<file path="config.mk">
export PLATFORM = asap7
export DESIGN_NAME = demux_1ton_stream
export DESIGN_NICKNAME = d
export VERILOG_FILES = /design/src/rtl/demux_pkg.sv /design/src/rtl/demux_ch_reg.sv /design/src/rtl/demux_1ton_stream.sv
export SDC_FILE = /design/constraint.sdc
export NUM_CORES = 1
export LEC_CHECK = 0
export ABC_AREA = 1
export BUFFER_PORTS_ARGS = -buffer_cell BUFx4_ASAP7_75t_R
export CAP_MARGIN = 5
export CORE_UTILIZATION = 30
export CORNER = WC
export DETAILED_ROUTE_END_ITERATION = 16
export PLACE_DENSITY = 0.53
export SYNTH_ARGS = -nofsm -noshare
export SYNTH_HDL_FRONTEND = slang
export SYNTH_HIERARCHICAL = 1
export SYNTH_MINIMUM_KEEP_SIZE = 0
export SYNTH_SLANG_ARGS = --single-unit
</file>
<file path="constraint.sdc">
# times in ps, capacitances in fF
create_clock -name clk -period 370 [get_ports clk]
set_input_delay 0 -clock clk [delete_from_list [all_inputs] [get_ports clk]]
set_output_delay 0 -clock clk [all_outputs]
set_load 0.5 [all_outputs]
</file>
<file path="src/rtl/demux_pkg.sv">
// Shared constants for the 1-to-N stream demux and its per-channel registers.
package demux_pkg;

    localparam int DEMUX_DEF_WIDTH = 4;
    localparam int DEMUX_DEF_N     = 4;
    localparam int ERR_CNT_W       = 8;

    // Select width for n channels; a single channel still needs one select bit.
    function automatic int sel_width(input int n);
        return (n > 1) ? $clog2(n) : 1;
    endfunction

endpackage

</file>
<file path="src/rtl/demux_ch_reg.sv">
// One-entry output register for a single demux channel: load wins over drain.
module demux_ch_reg #(
    parameter int WIDTH = 4
) (
    input  logic             clk,
    input  logic             rst,
    input  logic             load,
    input  logic [WIDTH-1:0] d,
    input  logic             o_ready,
    output logic [WIDTH-1:0] q,
    output logic             o_valid
);

    logic [WIDTH-1:0] q_q, q_d;
    logic             valid_q, valid_d;

    always_comb begin
        q_d     = q_q;
        valid_d = valid_q;
        if (load) begin
            q_d     = d;
            valid_d = 1'b1;
        end else if (valid_q && o_ready) begin
            valid_d = 1'b0;
        end
    end

    always_ff @(posedge clk or posedge rst) begin
        if (rst) begin
            q_q     <= '0;
            valid_q <= 1'b0;
        end else begin
            q_q     <= q_d;
            valid_q <= valid_d;
        end
    end

    assign q       = q_q;
    assign o_valid = valid_q;

endmodule

</file>
<file path="src/rtl/demux_1ton_stream.sv">
// 1-to-N valid/ready stream demux with out-of-range drop counter.
// Optional broadcast input enabled by macro DEMUX_BCAST_EN.
module demux_1ton_stream
    import demux_pkg::*;
#(
    parameter  int WIDTH = DEMUX_DEF_WIDTH,
    parameter  int N     = DEMUX_DEF_N,
    localparam int SEL_W = sel_width(N)
) (
    input  logic                 clk,
    input  logic                 rst,
    input  logic [WIDTH-1:0]     i,
    input  logic                 i_valid,
    output logic                 i_ready,
    input  logic [SEL_W-1:0]     sel,
    output logic [N*WIDTH-1:0]   o,
    output logic [N-1:0]         o_valid,
    input  logic [N-1:0]         o_ready,
    output logic [ERR_CNT_W-1:0] err_cnt
`ifdef DEMUX_BCAST_EN
    ,
    input  logic                 bcast
`endif
);

    localparam logic [SEL_W:0] N_LIM = (SEL_W + 1)'(N);

    logic [N-1:0]         ch_free;
    logic [N-1:0]         ch_load;
    logic [N-1:0]         ch_valid;
    logic                 sel_in_range;
    logic                 sel_free;
    logic                 bcast_w;
    logic                 accept;
    logic                 i_ready_c;
    logic [ERR_CNT_W-1:0] err_cnt_q, err_cnt_d;

`ifdef DEMUX_BCAST_EN
    assign bcast_w = bcast;
`else
    assign bcast_w = 1'b0;
`endif

    always_comb begin
        ch_free      = ~ch_valid | o_ready;
        sel_in_range = ({1'b0, sel} < N_LIM);
        sel_free     = 1'b0;
        // Explicit decode keeps the read in range when sel >= N.
        for (int unsigned k = 0; k < N; k++) begin
            if (32'(sel) == k) begin
                sel_free = ch_free[k];
            end
        end

        if (bcast_w) begin
            i_ready_c = &ch_free;
        end else if (sel_in_range) begin
            i_ready_c = sel_free;
        end else begin
            i_ready_c = 1'b1;
        end

        accept  = i_valid & i_ready_c;
        ch_load = '0;
        for (int unsigned k = 0; k < N; k++) begin
            ch_load[k] = accept & (bcast_w | (32'(sel) == k));
        end
    end

    always_comb begin
        err_cnt_d = err_cnt_q;
        if (accept && !bcast_w && !sel_in_range && (err_cnt_q != '1)) begin
            err_cnt_d = err_cnt_q + 1'b1;
        end
    end

    always_ff @(posedge clk or posedge rst) begin
        if (rst) begin
            err_cnt_q <= '0;
        end else begin
            err_cnt_q <= err_cnt_d;
        end
    end

    for (genvar k = 0; k < N; k++) begin : g_ch
        demux_ch_reg #(
            .WIDTH(WIDTH)
        ) u_ch (
            .clk     (clk),
            .rst     (rst),
            .load    (ch_load[k]),
            .d       (i),
            .o_ready (o_ready[k]),
            .q       (o[k*WIDTH +: WIDTH]),
            .o_valid (ch_valid[k])
        );
    end

    assign i_ready = i_ready_c;
    assign o_valid = ch_valid;
    assign err_cnt = err_cnt_q;

endmodule

</file>
# ---- Word level (Yosys, flattened, before mapping)
# Cells that the tools add are included.
dict set report classes {
  n_eq_ne 3
  muxes 12
  bitwise_logic 7
  reduce_logical 9
}
# operator count
set op_table {}
lappend op_table {{$mux 1} 12}
lappend op_table {{$reduce_bool 2->1} 4}
lappend op_table {{$and 1x1->1} 5}
lappend op_table {{$eq 2x2->1 const B} 2}
lappend op_table {{$logic_and 1x1->1} 4}
lappend op_table {{$not 4->4} 1}
lappend op_table {{$or 4x4->4} 1}
lappend op_table {{$eq 2x1->1 const B} 1}
lappend op_table {{$logic_not 2->1} 1}
dict set report totals {
  reg_bits 20
  inputBits 13
  elab_cells 39
}

# ---- Depth between registers and ports, before layout
# Gate-level depths: netlist (run 1).
dict set report depth {
  ltp_word 9
  ltp_mapped 9
  ltp_nobuf 8
}

# ---- Cells and area by module
# The synthesis (run 1) kept the hierarchy.
# module n_inst cells_per_inst area_per_inst_um2
set by_module_without_submodules {}
lappend by_module_without_submodules {demux_ch_reg 4 23 3.674}
lappend by_module_without_submodules {demux_1ton_stream 1 39 2.960}

# ---- Worst setup path after synthesis (run 1)
# No wires, ideal clock.
dict set report synth_timing {
  path_type {flip-flop to flip-flop}
  startpoint {register g_ch[1].u_ch.valid_q}
  endpoint {register g_ch[0].u_ch.q_q[0]}
  setup_ps 37.8
  arrival_time_ps 308.1
  t_required_ps 332.2
  path_slack_ps 24.1
  stages_incl_launch_ff 9
  cell_sequence {DFFASRHQNx1 INVx1 NAND2x1 NAND2x1 NAND2x1 OAI21x1 NOR2x1 BUFx12f OAI21x1}
}
dict set report synth_via {
  elab_chain_cells 7
}
# item line
set synth_rtl {}
lappend synth_rtl {{start: declaration} demux_ch_reg.sv:15} ;# logic valid_q, valid_d;
lappend synth_rtl {{start signal: assignment} demux_ch_reg.sv:34} ;# valid_q <= valid_d;
lappend synth_rtl {{$not 4->4} demux_1ton_stream.sv:45} ;# ch_free = ~ch_valid | o_ready;
lappend synth_rtl {{$or 4x4->4} demux_1ton_stream.sv:45}
lappend synth_rtl {{$mux 1 (3 in series)} demux_1ton_stream.sv:50} ;# if (32'(sel) == k) begin
lappend synth_rtl {{$and 1x1->1} demux_1ton_stream.sv:63} ;# accept = i_valid & i_ready_c;
lappend synth_rtl {{$and 1x1->1} demux_1ton_stream.sv:66} ;# ch_load[k] = accept & (bcast_w | (32'(sel) == k));
lappend synth_rtl {{via ch_load[0]} demux_1ton_stream.sv:29} ;# logic [N-1:0] ch_load;
lappend synth_rtl {{end signal: assignment} demux_ch_reg.sv:33} ;# q_q <= q_d;
lappend synth_rtl {{end: declaration} demux_ch_reg.sv:14} ;# logic [WIDTH-1:0] q_q, q_d;
# The timed path passes the listed nets, and every way through them passes these cells.
# A chain may end at the register's enable or synchronous reset.

# ---- Final worst setup path (run 1)
dict set report layout_timing {
  startpoint {register g_ch[2].u_ch.valid_q}
  endpoint {register g_ch[1].u_ch.q_q[0]}
}
dict set report layout_via {
  elab_chain_cells 6
}
# item line
set layout_rtl {}
lappend layout_rtl {{start: declaration} demux_ch_reg.sv:15}
lappend layout_rtl {{start signal: assignment} demux_ch_reg.sv:34}
lappend layout_rtl {{$not 4->4} demux_1ton_stream.sv:45}
lappend layout_rtl {{$or 4x4->4} demux_1ton_stream.sv:45}
lappend layout_rtl {{$mux 1 (2 in series)} demux_1ton_stream.sv:50}
lappend layout_rtl {{$and 1x1->1} demux_1ton_stream.sv:63}
lappend layout_rtl {{$and 1x1->1} demux_1ton_stream.sv:66}
lappend layout_rtl {{via ch_load[1]} demux_1ton_stream.sv:29}
lappend layout_rtl {{end signal: assignment} demux_ch_reg.sv:33}
lappend layout_rtl {{end: declaration} demux_ch_reg.sv:14}
# The timed path passes the listed nets, and every way through them passes these cells.

==> summary.txt, run 1 <==
Slew Viols, Final: 0
Layout area overhead: 41.1%
worst hold path type: in -> async
Pwr Density: 5800 nW/um2
Filler Cells Inserted: 330
total congestion overflow: 0
H-tree depth: 1
IO buf count: 33
drt initial violations: 8
status: finished, final reports clean
Clock Path Buffers: 2
Period Utilization, post-route: 98.7%
cts bufs inserted: 3
share of cells above drive strength 1: 42.1%
Std-Cell Rows: 28
R2R depth: 8
Worst Tran Pin Value: 73.5 ps
Critical Path Source: g_ch[2].u_ch/o_valid$_DFFE_PP0P_
Worst-path clk slew: 53 ps
Core Region: 57.6 um2
Worst setup SP type: flop
Final Skew: 6.12 ps
WL/cell: 1.19 um
Worst R2R End: g_ch[1].u_ch/q[0]$_DFFE_PP0P_
Mapped Area: 17.7 um2
routed wl M3: 148 um
crit path time final: 365 ps
final setup vio count: 0
CP required: 409 ps
CP endpoint kind: flop
nets: 223
Initial Util: 30.7%
DR vias: 1166
DR pass1 iterations: 2
pin count of the biggest net entering global routing: 12
Netlist cell types: 13
Ports: 42
flop-to-flop setup slack: 5 ps
first-pass GRT wire length: 523 um
post-place setup slack: 4.59 ps
GPL Wtd Cong: 0.485
relative slew slack: 77.0%
drt drc: 0
maximum vdd drop: 2030 uV
post-route ant nets: 0
vias in the first global route: 1210
commonest non-fill, non-tap cells in the layout: INVx1 (35), BUFx4 (33), BUFx2 (29)
critical setup path kind: reg -> reg
drt total wl: 316 um
Synth Instances: 131
crit path DAT: 404 ps
CP Buf/Inv Count: 2
die width: 9.67 um
FMAX: 2740 MHz
WL M2: 113 um
CTS tree: built
final non-filler cell area: 24.9 um2
Multi-input gate area: 6.53 um2
vias per inst: 4.40
syn avg cell area: 0.135 um2
Power Total: 144 uW
max cap viols: 0
Seq/Total Area, Yosys: 42.9%
max incr delay on CP: 109 ps
FF+latch area: 7.58 um2
final std cells w/o fill: 265
Critical Path, Cell by Cell: INVx1 -> NAND2x1 -> NAND2x1 -> NAND2x1 -> OAI21x1 -> NOR2x1 -> BUFx6f -> OAI21x1
Hold Vio Cnt, Final: 0
CTS root buffer: BUFx2
Post-DP Area: 22.7 um2
post-DP HPWL: 266 um
CP Max Fanout: 9
max layer used: M5
yosys warns: 36
die area: 93.5 um2
CP top delay family: flip-flops
Yosys reg bits: 20
most common cell after layout, fill and taps aside: INVx1
CTS Sinks: 20
Inserted Diodes: 0
CP max stage cell: DFFASRHQNx1
worst setup margin: 4.77 ps
insertion delay of the later-clocked pin in the worst-skew pair: 68 ps
RSZ-0062 raised after global routing: true
Total Routing Usage GR: 4.58%
Die H: 9.67 um
FF-to-FF Start: g_ch[2].u_ch/o_valid$_DFFE_PP0P_
M4 Wirelength: 27 um
Critical Path Most Common Cell: NAND2x1
static leakage: 0.255 uW
placed cells: 236
[routing by layer]
metal / track usage [%] / vias up
M1: - / 486
M2: 8.77 / 602
M3: 9.03 / 56
M4: 2.04 / 22
M5: 2.65 / 0
M6: 0 / 0
M7: 0 / -
[state kept, by name, summed over array words and instances, names as in the netlist]
| name | count |
|---|---|
| g_ch.u_ch/o_valid | 4 |
| g_ch.u_ch/q | 16 |
[worst max path at each step]
| stage | to | slack, ps | depth (start not counted) |
|---|---|---|---|
| after floorplan | g_ch[0].u_ch/q[0]$_DFFE_PP0P_ | 24 | 8 |
| after global placement | g_ch[1].u_ch/q[3]$_DFFE_PP0P_ | 10 | 8 |
| after detailed placement | g_ch[1].u_ch/q[3]$_DFFE_PP0P_ | 5 | 8 |
| after CTS | g_ch[1].u_ch/o_valid$_DFFE_PP0P_ | 0.6 | 9 |
| after global routing | g_ch[1].u_ch/o_valid$_DFFE_PP0P_ | -11 | 9 |
| final | g_ch[1].u_ch/q[0]$_DFFE_PP0P_ | 5 | 8 |
[through the flow]
step	setup TNS, ps	hold WS [ps]	util (%)
detailed placement	0	25.8	39.4
global route	-143	7.51	43.3
global placement	0	25.6	39.4
CTS	0	0.256	43.0
finish	0	9.96	43.3
floorplan	0	-12.5	-
[synth_stat cells]
master	number	share of area, %
INVx1	36	8.9
OAI21x1	21	14
DFFASRHQNx1	20	43
NAND2x2	16	13
NAND2x1	10	5.0
BUFx2	8	3.3
NOR2x1	7	3.5
BUFx12f	4	5.9
TIEHIx1	4	0.99
INVx2	2	0.66
AND2x4	1	0.83
OR2x4	1	0.66
TIELOx1	1	0.25
[final cells by class]
type                       count  share of cell area, %
multi-input combinational     56                   26.2
sequential                    20                   30.4
inverter                      38                   6.85
timing repair buffer          63                   23.5
tap                           56                   6.55
tie                           28                   4.92
clock buffer                   4                   1.58
[cells by family after synthesis]
logic type	Yosys count	synth area share, %
compound gates	21	13.9
simple gates	35	23.1
other cells	5	1.24
flops	20	42.9
buf+inv	50	18.8
[worst min-delay path, cell delays in order]
cell and delay [ps]:
BUFx2 24, BUFx4 37, BUFx2 34, INVx1 34
[report_power, final]
| part | internal, uW | total, uW | switching, uW |
|---|---|---|---|
| Clock | 13.6 | 28.6 | 15.0 |
| Sequential | 56.0 | 64.3 | 8.31 |
| Combinational | 31.1 | 51.5 | 20.2 |
| Total | 101 | 144 | 43.5 |
[timing repair]
action	in CTS	in global routing
hold buffers	21	1
setup buffers	2	1
endpoints found under the hold margin	40	1
pin swaps	0	17
endpoints found under the setup margin	6	21
gates resized for setup	0	1
No activity file was read; power rests on OpenSTA's default activity.
==> run 2: changes to the inputs <==
Settings changed: CELL_PAD_IN_SITES_DETAIL_PLACEMENT set to 1, CELL_PAD_IN_SITES_GLOBAL_PLACEMENT set to 1, MAX_ROUTING_LAYER set to M5, PLACE_DENSITY 0.53 to 0.64.
Clock period 370 ps to 414 ps, I/O delays scaled along.
==> run 2 against run 1 <==
Net effect:
- setup slack improved by 16 ps
- first-iteration DRC count grew to 4.0 times the previous value
- critical path depth increased by 2
- global-route usage increased by 1.7 points
- die area unchanged
- largest cell class unchanged
- highest routed layer unchanged
==> summary.txt, run 2 (same netlist as run 1, synthesis figures left out) <==
status: finished, final reports clean
post-layout util: 42.7% (-0.61 points)
CP Max Fanout: 9 (unchanged)
routed wl M3: 146 um (-1.4%)
total congestion overflow: 0 (unchanged)
drt initial violations: 32 (+24)
pin count of the biggest net entering global routing: 12 (unchanged)
Slew Viols, Final: 0 (unchanged)
CP required: 464 ps (+55 ps)
CP max stage cell: DFFASRHQNx1
CTS root buffer: BUFx2
most common cell after layout, fill and taps aside: INVx1
commonest non-fill, non-tap cells in the layout: INVx1 (36), BUFx4 (33), BUFx2 (26)
Inserted Diodes: 0 (unchanged)
max incr delay on CP: 104 ps (-4 ps)
final non-filler cell area: 24.6 um2 (-1.4%)
first-pass GRT wire length: 551 um (+5.4%)
DR vias: 1139 (-2.3%)
GPL Wtd Cong: 0.576 (+19%)
Ports: 42 (unchanged)
IO buf count: 33 (unchanged)
Worst Tran Pin Value: 76.6 ps (+3.11 ps)
H-tree depth: 1 (unchanged)
CTS tree: built
crit path DAT: 443 ps (+39 ps)
Die H: 9.67 um (unchanged)
Post-DP Area: 22.4 um2 (-1.1%)
R2R depth: 10 (+2)
CP endpoint kind: flop
Pwr Density: 5240 nW/um2 (-9.6%)
CP Depth: 10 (+2)
crit path time final: 394 ps (+28.4 ps)
critical setup path kind: reg -> reg
Core Region: 57.6 um2 (unchanged)
static leakage: 0.248 uW (-2.8%)
post-route ant nets: 0 (unchanged)
drt total wl: 324 um (+2.5%)
CP top delay family: buffers and inverters
M4 Wirelength: 25 um (-7.4%)
Worst-path clk slew: 55 ps (+2 ps)
Clock Path Buffers: 2 (unchanged)
die width: 9.67 um (unchanged)
relative slew slack: 76.1% (-0.97 points)
DR pass1 iterations: 2 (unchanged)
worst hold path type: in -> reg
Hold Crit Depth: 4
drt drc: 0 (unchanged)
Total Routing Usage GR: 6.26% (+1.7 points)
Final Skew: 7.28 ps (+1.16 ps)
post-DP HPWL: 280 um (+5.3%)
FMAX: 2540 MHz (-7.2%)
maximum vdd drop: 1200 uV (-41%)
cts bufs inserted: 3 (unchanged)
vias in the first global route: 1219 (+0.74%)
insertion delay of the later-clocked pin in the worst-skew pair: 69 ps (about the same)
share of cells above drive strength 1: 40.8% (-1.3 points)
Hold Vio Cnt, Final: 0 (unchanged)
vias per inst: 4.35 (-1.2%)
nets: 220 (-1.3%)
Critical Path, Cell by Cell: INVx1 -> NAND2x1 -> NAND2x1 -> NAND2x1 -> OAI21x1 -> NOR2x1 -> BUFx5 -> INVx1 -> OAI21x1 -> BUFx2
WL M2: 132 um (+17%)
WL/cell: 1.24 um (+3.7%)
Critical Path Most Common Cell: NAND2x1
Worst setup SP type: flop
die area: 93.5 um2 (unchanged)
max cap viols: 0 (unchanged)
Layout area overhead: 39.1%
Fin Setup TNS: 0 ps (unchanged)
number of flip-flops in the largest register: 16 (unchanged)
CP Buf/Inv Count: 4 (+2)
CTS Sinks: 20 (unchanged)
final setup vio count: 0 (unchanged)
RSZ-0062 raised after global routing: false
Std-Cell Rows: 28 (unchanged)
Initial Util: 30.7% (unchanged)
Period Utilization, post-route: 95.1% (-3.6 points)
[run 2: worst register-to-register path: stages, from the launching register on]
cell         delay [ps]
DFFASRHQNx1         104
INVx1                26
NAND2x1              25
NAND2x1              18
NAND2x1              25
OAI21x1              34
NOR2x1               21
BUFx5                51
INVx1                25
OAI21x1              14
BUFx2                31
[run 2: metal layers]
metal | track usage (%) | vias to the layer above | part of all wire [%]
M7 | - | - | 0
M6 | - | 0 | 0
M5 | 2.55 | 0 | 5.9
M4 | 1.41 | 19 | 7.7
M3 | 9.20 | 52 | 45
M2 | 10.4 | 588 | 41
M1 | - | 480 | -
[run 2: metrics by stage]
stage / std cells / setup slack, ps / total power [uW] / hold slack [ps]
2_1_floorplan: 154 / 68.1 / 79.0 / -12.5
4_1_cts: 260 / 6.53 / 130 / 1.08
3_3_place_gp: 235 / 42.5 / 101 / 25.3
3_5_place_dp: 235 / 37.5 / 102 / 26.1
6_report: 262 / 20.4 / 129 / 1.84
5_1_grt: 262 / 0.904 / 135 / 1.01
[run 2: cell type report]
cell class / count / area, um2
clock buffer: 4 / 0.394
fill: 392 / 33.0
inverter: 38 / 1.69
multi-input combinational: 56 / 6.53
sequential: 20 / 7.58
tap: 56 / 1.63
tie: 28 / 1.22
timing repair buffer: 60 / 5.51
[run 2: where the power goes]
| part | switching [uW] | leakage [uW] | internal [uW] |
|---|---|---|---|
| sequential | 6.78 | 0.0457 | 50.0 |
| combinational | 18.1 | 0.196 | 27.9 |
| clock | 13.5 | 0.00613 | 12.2 |
| total | 38.4 | 0.248 | 90.1 |
[run 2: final timing paths]
kind | start | slack (ps) | to
max in group asynchronous | rst | 373 | g_ch[2].u_ch/q[3]$_DFFE_PP0P_
hold / removal | i[3] | 2 | g_ch[1].u_ch/q[3]$_DFFE_PP0P_
hold reg to reg | g_ch[3].u_ch/q[2]$_DFFE_PP0P_ | 81 | g_ch[3].u_ch/q[2]$_DFFE_PP0P_
setup reg to reg | g_ch[2].u_ch/o_valid$_DFFE_PP0P_ | 20 | g_ch[2].u_ch/o_valid$_DFFE_PP0P_
min in group asynchronous | rst | 7 | g_ch[1].u_ch/o_valid$_DFFE_PP0P_
setup / recovery | g_ch[2].u_ch/o_valid$_DFFE_PP0P_ | 20 | g_ch[2].u_ch/o_valid$_DFFE_PP0P_
[run 2: timing repair]
action                                  4_1_cts  5_1_grt
resized for setup                             0        3
setup buffers                                 0        2
endpoints found under the setup margin        0        3
hold endpoints to repair                     40        0
hold buffers                                 21        0
==> run 3: changes to the inputs <==
Settings changed: MAX_ROUTING_LAYER M5 to not set.
==> run 3 against run 2 <==
Net effect:
- wire length increased by 7.1%
- via count is 5.2% higher
- total power decreased by 4.8%
- critical path type unchanged
==> summary.txt, run 3 (same netlist as run 1, synthesis figures left out) <==
status: finished, final reports clean
CP Max Fanout: 9 (unchanged)
crit path DAT: 444 ps (about the same)
Critical Path Most Common Cell: NAND2x1
Worst-path clk slew: 52 ps (-3 ps)
H-tree depth: 1 (unchanged)
Worst Tran Pin Value: 78.4 ps (+1.87 ps)
Period Utilization, post-route: 97.0% (+1.9 points)
Post-DP Area: 22.4 um2 (unchanged)
die area: 93.5 um2 (unchanged)
CTS root buffer: BUFx2
pin count of the biggest net entering global routing: 11 (-1)
commonest non-fill, non-tap cells in the layout: INVx1 (36), BUFx4 (33), BUFx2 (29)
crit path time final: 401 ps (+7.78 ps)
CP endpoint kind: flop
share of cells above drive strength 1: 41.3% (+0.57 points)
most common cell after layout, fill and taps aside: INVx1
CP max stage cell: DFFASRHQNx1
die width: 9.67 um (unchanged)
post-route ant nets: 0 (unchanged)
final non-filler cell area: 24.6 um2 (+0.18%)
WL/cell: 1.31 um (+6.3%)
Layout area overhead: 39.4%
Total Routing Usage GR: 4.86% (-1.4 points)
Fin Setup TNS: 0 ps (unchanged)
post-place setup slack: 37.4 ps (-0.106 ps)
Inserted Diodes: 0 (unchanged)
max cap viols: 0 (unchanged)
DR vias: 1198 (+5.2%)
total congestion overflow: 0 (unchanged)
Hold Vio Cnt, Final: 0 (unchanged)
maximum vdd drop: 1080 uV (-10%)
vias per inst: 4.54 (+4.4%)
R2R depth: 10 (unchanged)
CP top delay family: buffers and inverters
max incr delay on CP: 104 ps (about the same)
Power Total: 123 uW (-4.8%)
IO buf count: 33 (unchanged)
first-pass GRT wire length: 555 um (+0.73%)
Core Region: 57.6 um2 (unchanged)
Std-Cell Rows: 28 (unchanged)
GPL Wtd Cong: 0.518 (-10%)
static leakage: 0.247 uW (-0.29%)
Worst setup SP type: flop
relative slew slack: 75.5% (-0.58 points)
nets: 223 (+1.4%)
Final Skew: 6.82 ps (-0.467 ps)
FF-to-FF Start: g_ch[0].u_ch/o_valid$_DFFE_PP0P_
DR pass1 iterations: 3 (+1)
critical setup path kind: reg -> reg
cts bufs inserted: 3 (unchanged)
hold_ws: 9.12 ps (+7.27 ps)
flop-to-flop setup slack: 13 ps (-8 ps)
Clock Path Buffers: 2 (unchanged)
vias in the first global route: 1265 (+3.8%)
Critical Path, Cell by Cell: INVx1 -> NAND2x1 -> NAND2x1 -> NAND2x1 -> OAI21x1 -> NOR2x1 -> BUFx4f -> INVx1 -> OAI21x1 -> BUFx2
Filler Cells Inserted: 390 (-0.51%)
Multi-input gate area: 6.53 um2 (unchanged)
drt initial violations: 19 (-41%)
number of flip-flops in the largest register: 16 (unchanged)
drt total wl: 347 um (+7.1%)
Worst R2R End: g_ch[1].u_ch/o_valid$_DFFE_PP0P_
post-DP HPWL: 279 um (-0.32%)
CTS Sinks: 20 (unchanged)
Slew Viols, Final: 0 (unchanged)
worst hold path type: in -> async
Pwr Density: 4980 nW/um2 (-4.9%)
FMAX: 2490 MHz (-1.9%)
Ports: 42 (unchanged)
Die H: 9.67 um (unchanged)
drt drc: 0 (unchanged)
FF+latch area: 7.58 um2 (unchanged)
Initial Util: 30.7% (unchanged)
CP required: 457 ps (-7 ps)
worst setup margin: 12.6 ps (-7.78 ps)
final setup vio count: 0 (unchanged)
CP Buf/Inv Count: 4 (unchanged)
insertion delay of the later-clocked pin in the worst-skew pair: 68 ps (about the same)
CTS tree: built
[run 3: cell count changes in the layout (fill, tap and decap cells not counted), sizes merged]
cell | previous run | this run
BUF | 64 | 66
[run 3: metal layers]
layer  routed length (um)  up-vias  GRT usage (%)
M1                      -      485              -
M2                    127      635           9.71
M3                    170       59           9.62
M4                     30       19           1.86
M5                     19        0           2.60
M6                      0        0              0
M7                      0        -              0
[run 3: stage by stage]
step	utilization [%]	instances
2_1_floorplan	-	154
3_3_place_gp	39.0	235
3_5_place_dp	39.0	235
4_1_cts	42.3	261
5_1_grt	42.8	264
6_report	42.8	264
[run 3: final cells by class]
type	count	share of cell area, %
clock buffers	3	0.889
inverters	38	6.87
multi-input cells	56	26.5
flip-flops and latches	20	30.8
well taps	56	6.64
tie cells	28	4.98
repair buffers	63	23.3
[run 3: worst min-delay path, cell delays in order]
cell and delay (ps):
BUFx2 23, BUFx4 37, BUFx2 35, INVx1 34
[run 3: where the power goes]
group	internal (uW)	switching, uW	leakage (uW)
Clock	5.89	13.0	0.00283
Sequential	50.0	6.84	0.0457
Combinational	28.2	18.4	0.198
[run 3: worst max-delay path by stage]
stage / start / slack (ps) / cells past startpoint / end
after floorplan: g_ch[1].u_ch/o_valid$_DFFE_PP0P_ / 68 / 8 / g_ch[0].u_ch/q[0]$_DFFE_PP0P_
after global placement: g_ch[1].u_ch/o_valid$_DFFE_PP0P_ / 43 / 8 / g_ch[0].u_ch/q[3]$_DFFE_PP0P_
after detailed placement: g_ch[1].u_ch/o_valid$_DFFE_PP0P_ / 37 / 8 / g_ch[0].u_ch/q[0]$_DFFE_PP0P_
after CTS: g_ch[1].u_ch/o_valid$_DFFE_PP0P_ / 4 / 10 / g_ch[0].u_ch/o_valid$_DFFE_PP0P_
after global routing: g_ch[1].u_ch/o_valid$_DFFE_PP0P_ / -0.4 / 10 / g_ch[3].u_ch/o_valid$_DFFE_PP0P_
final: g_ch[0].u_ch/o_valid$_DFFE_PP0P_ / 13 / 10 / g_ch[1].u_ch/o_valid$_DFFE_PP0P_
[run 3: what timing repair did]
action | in CTS | in global routing
setup endpoints to repair | 0 | 3
gates resized for setup | 0 | 2
hold buffers | 23 | 1
setup buffers | 0 | 2
endpoints found under the hold margin | 40 | 1
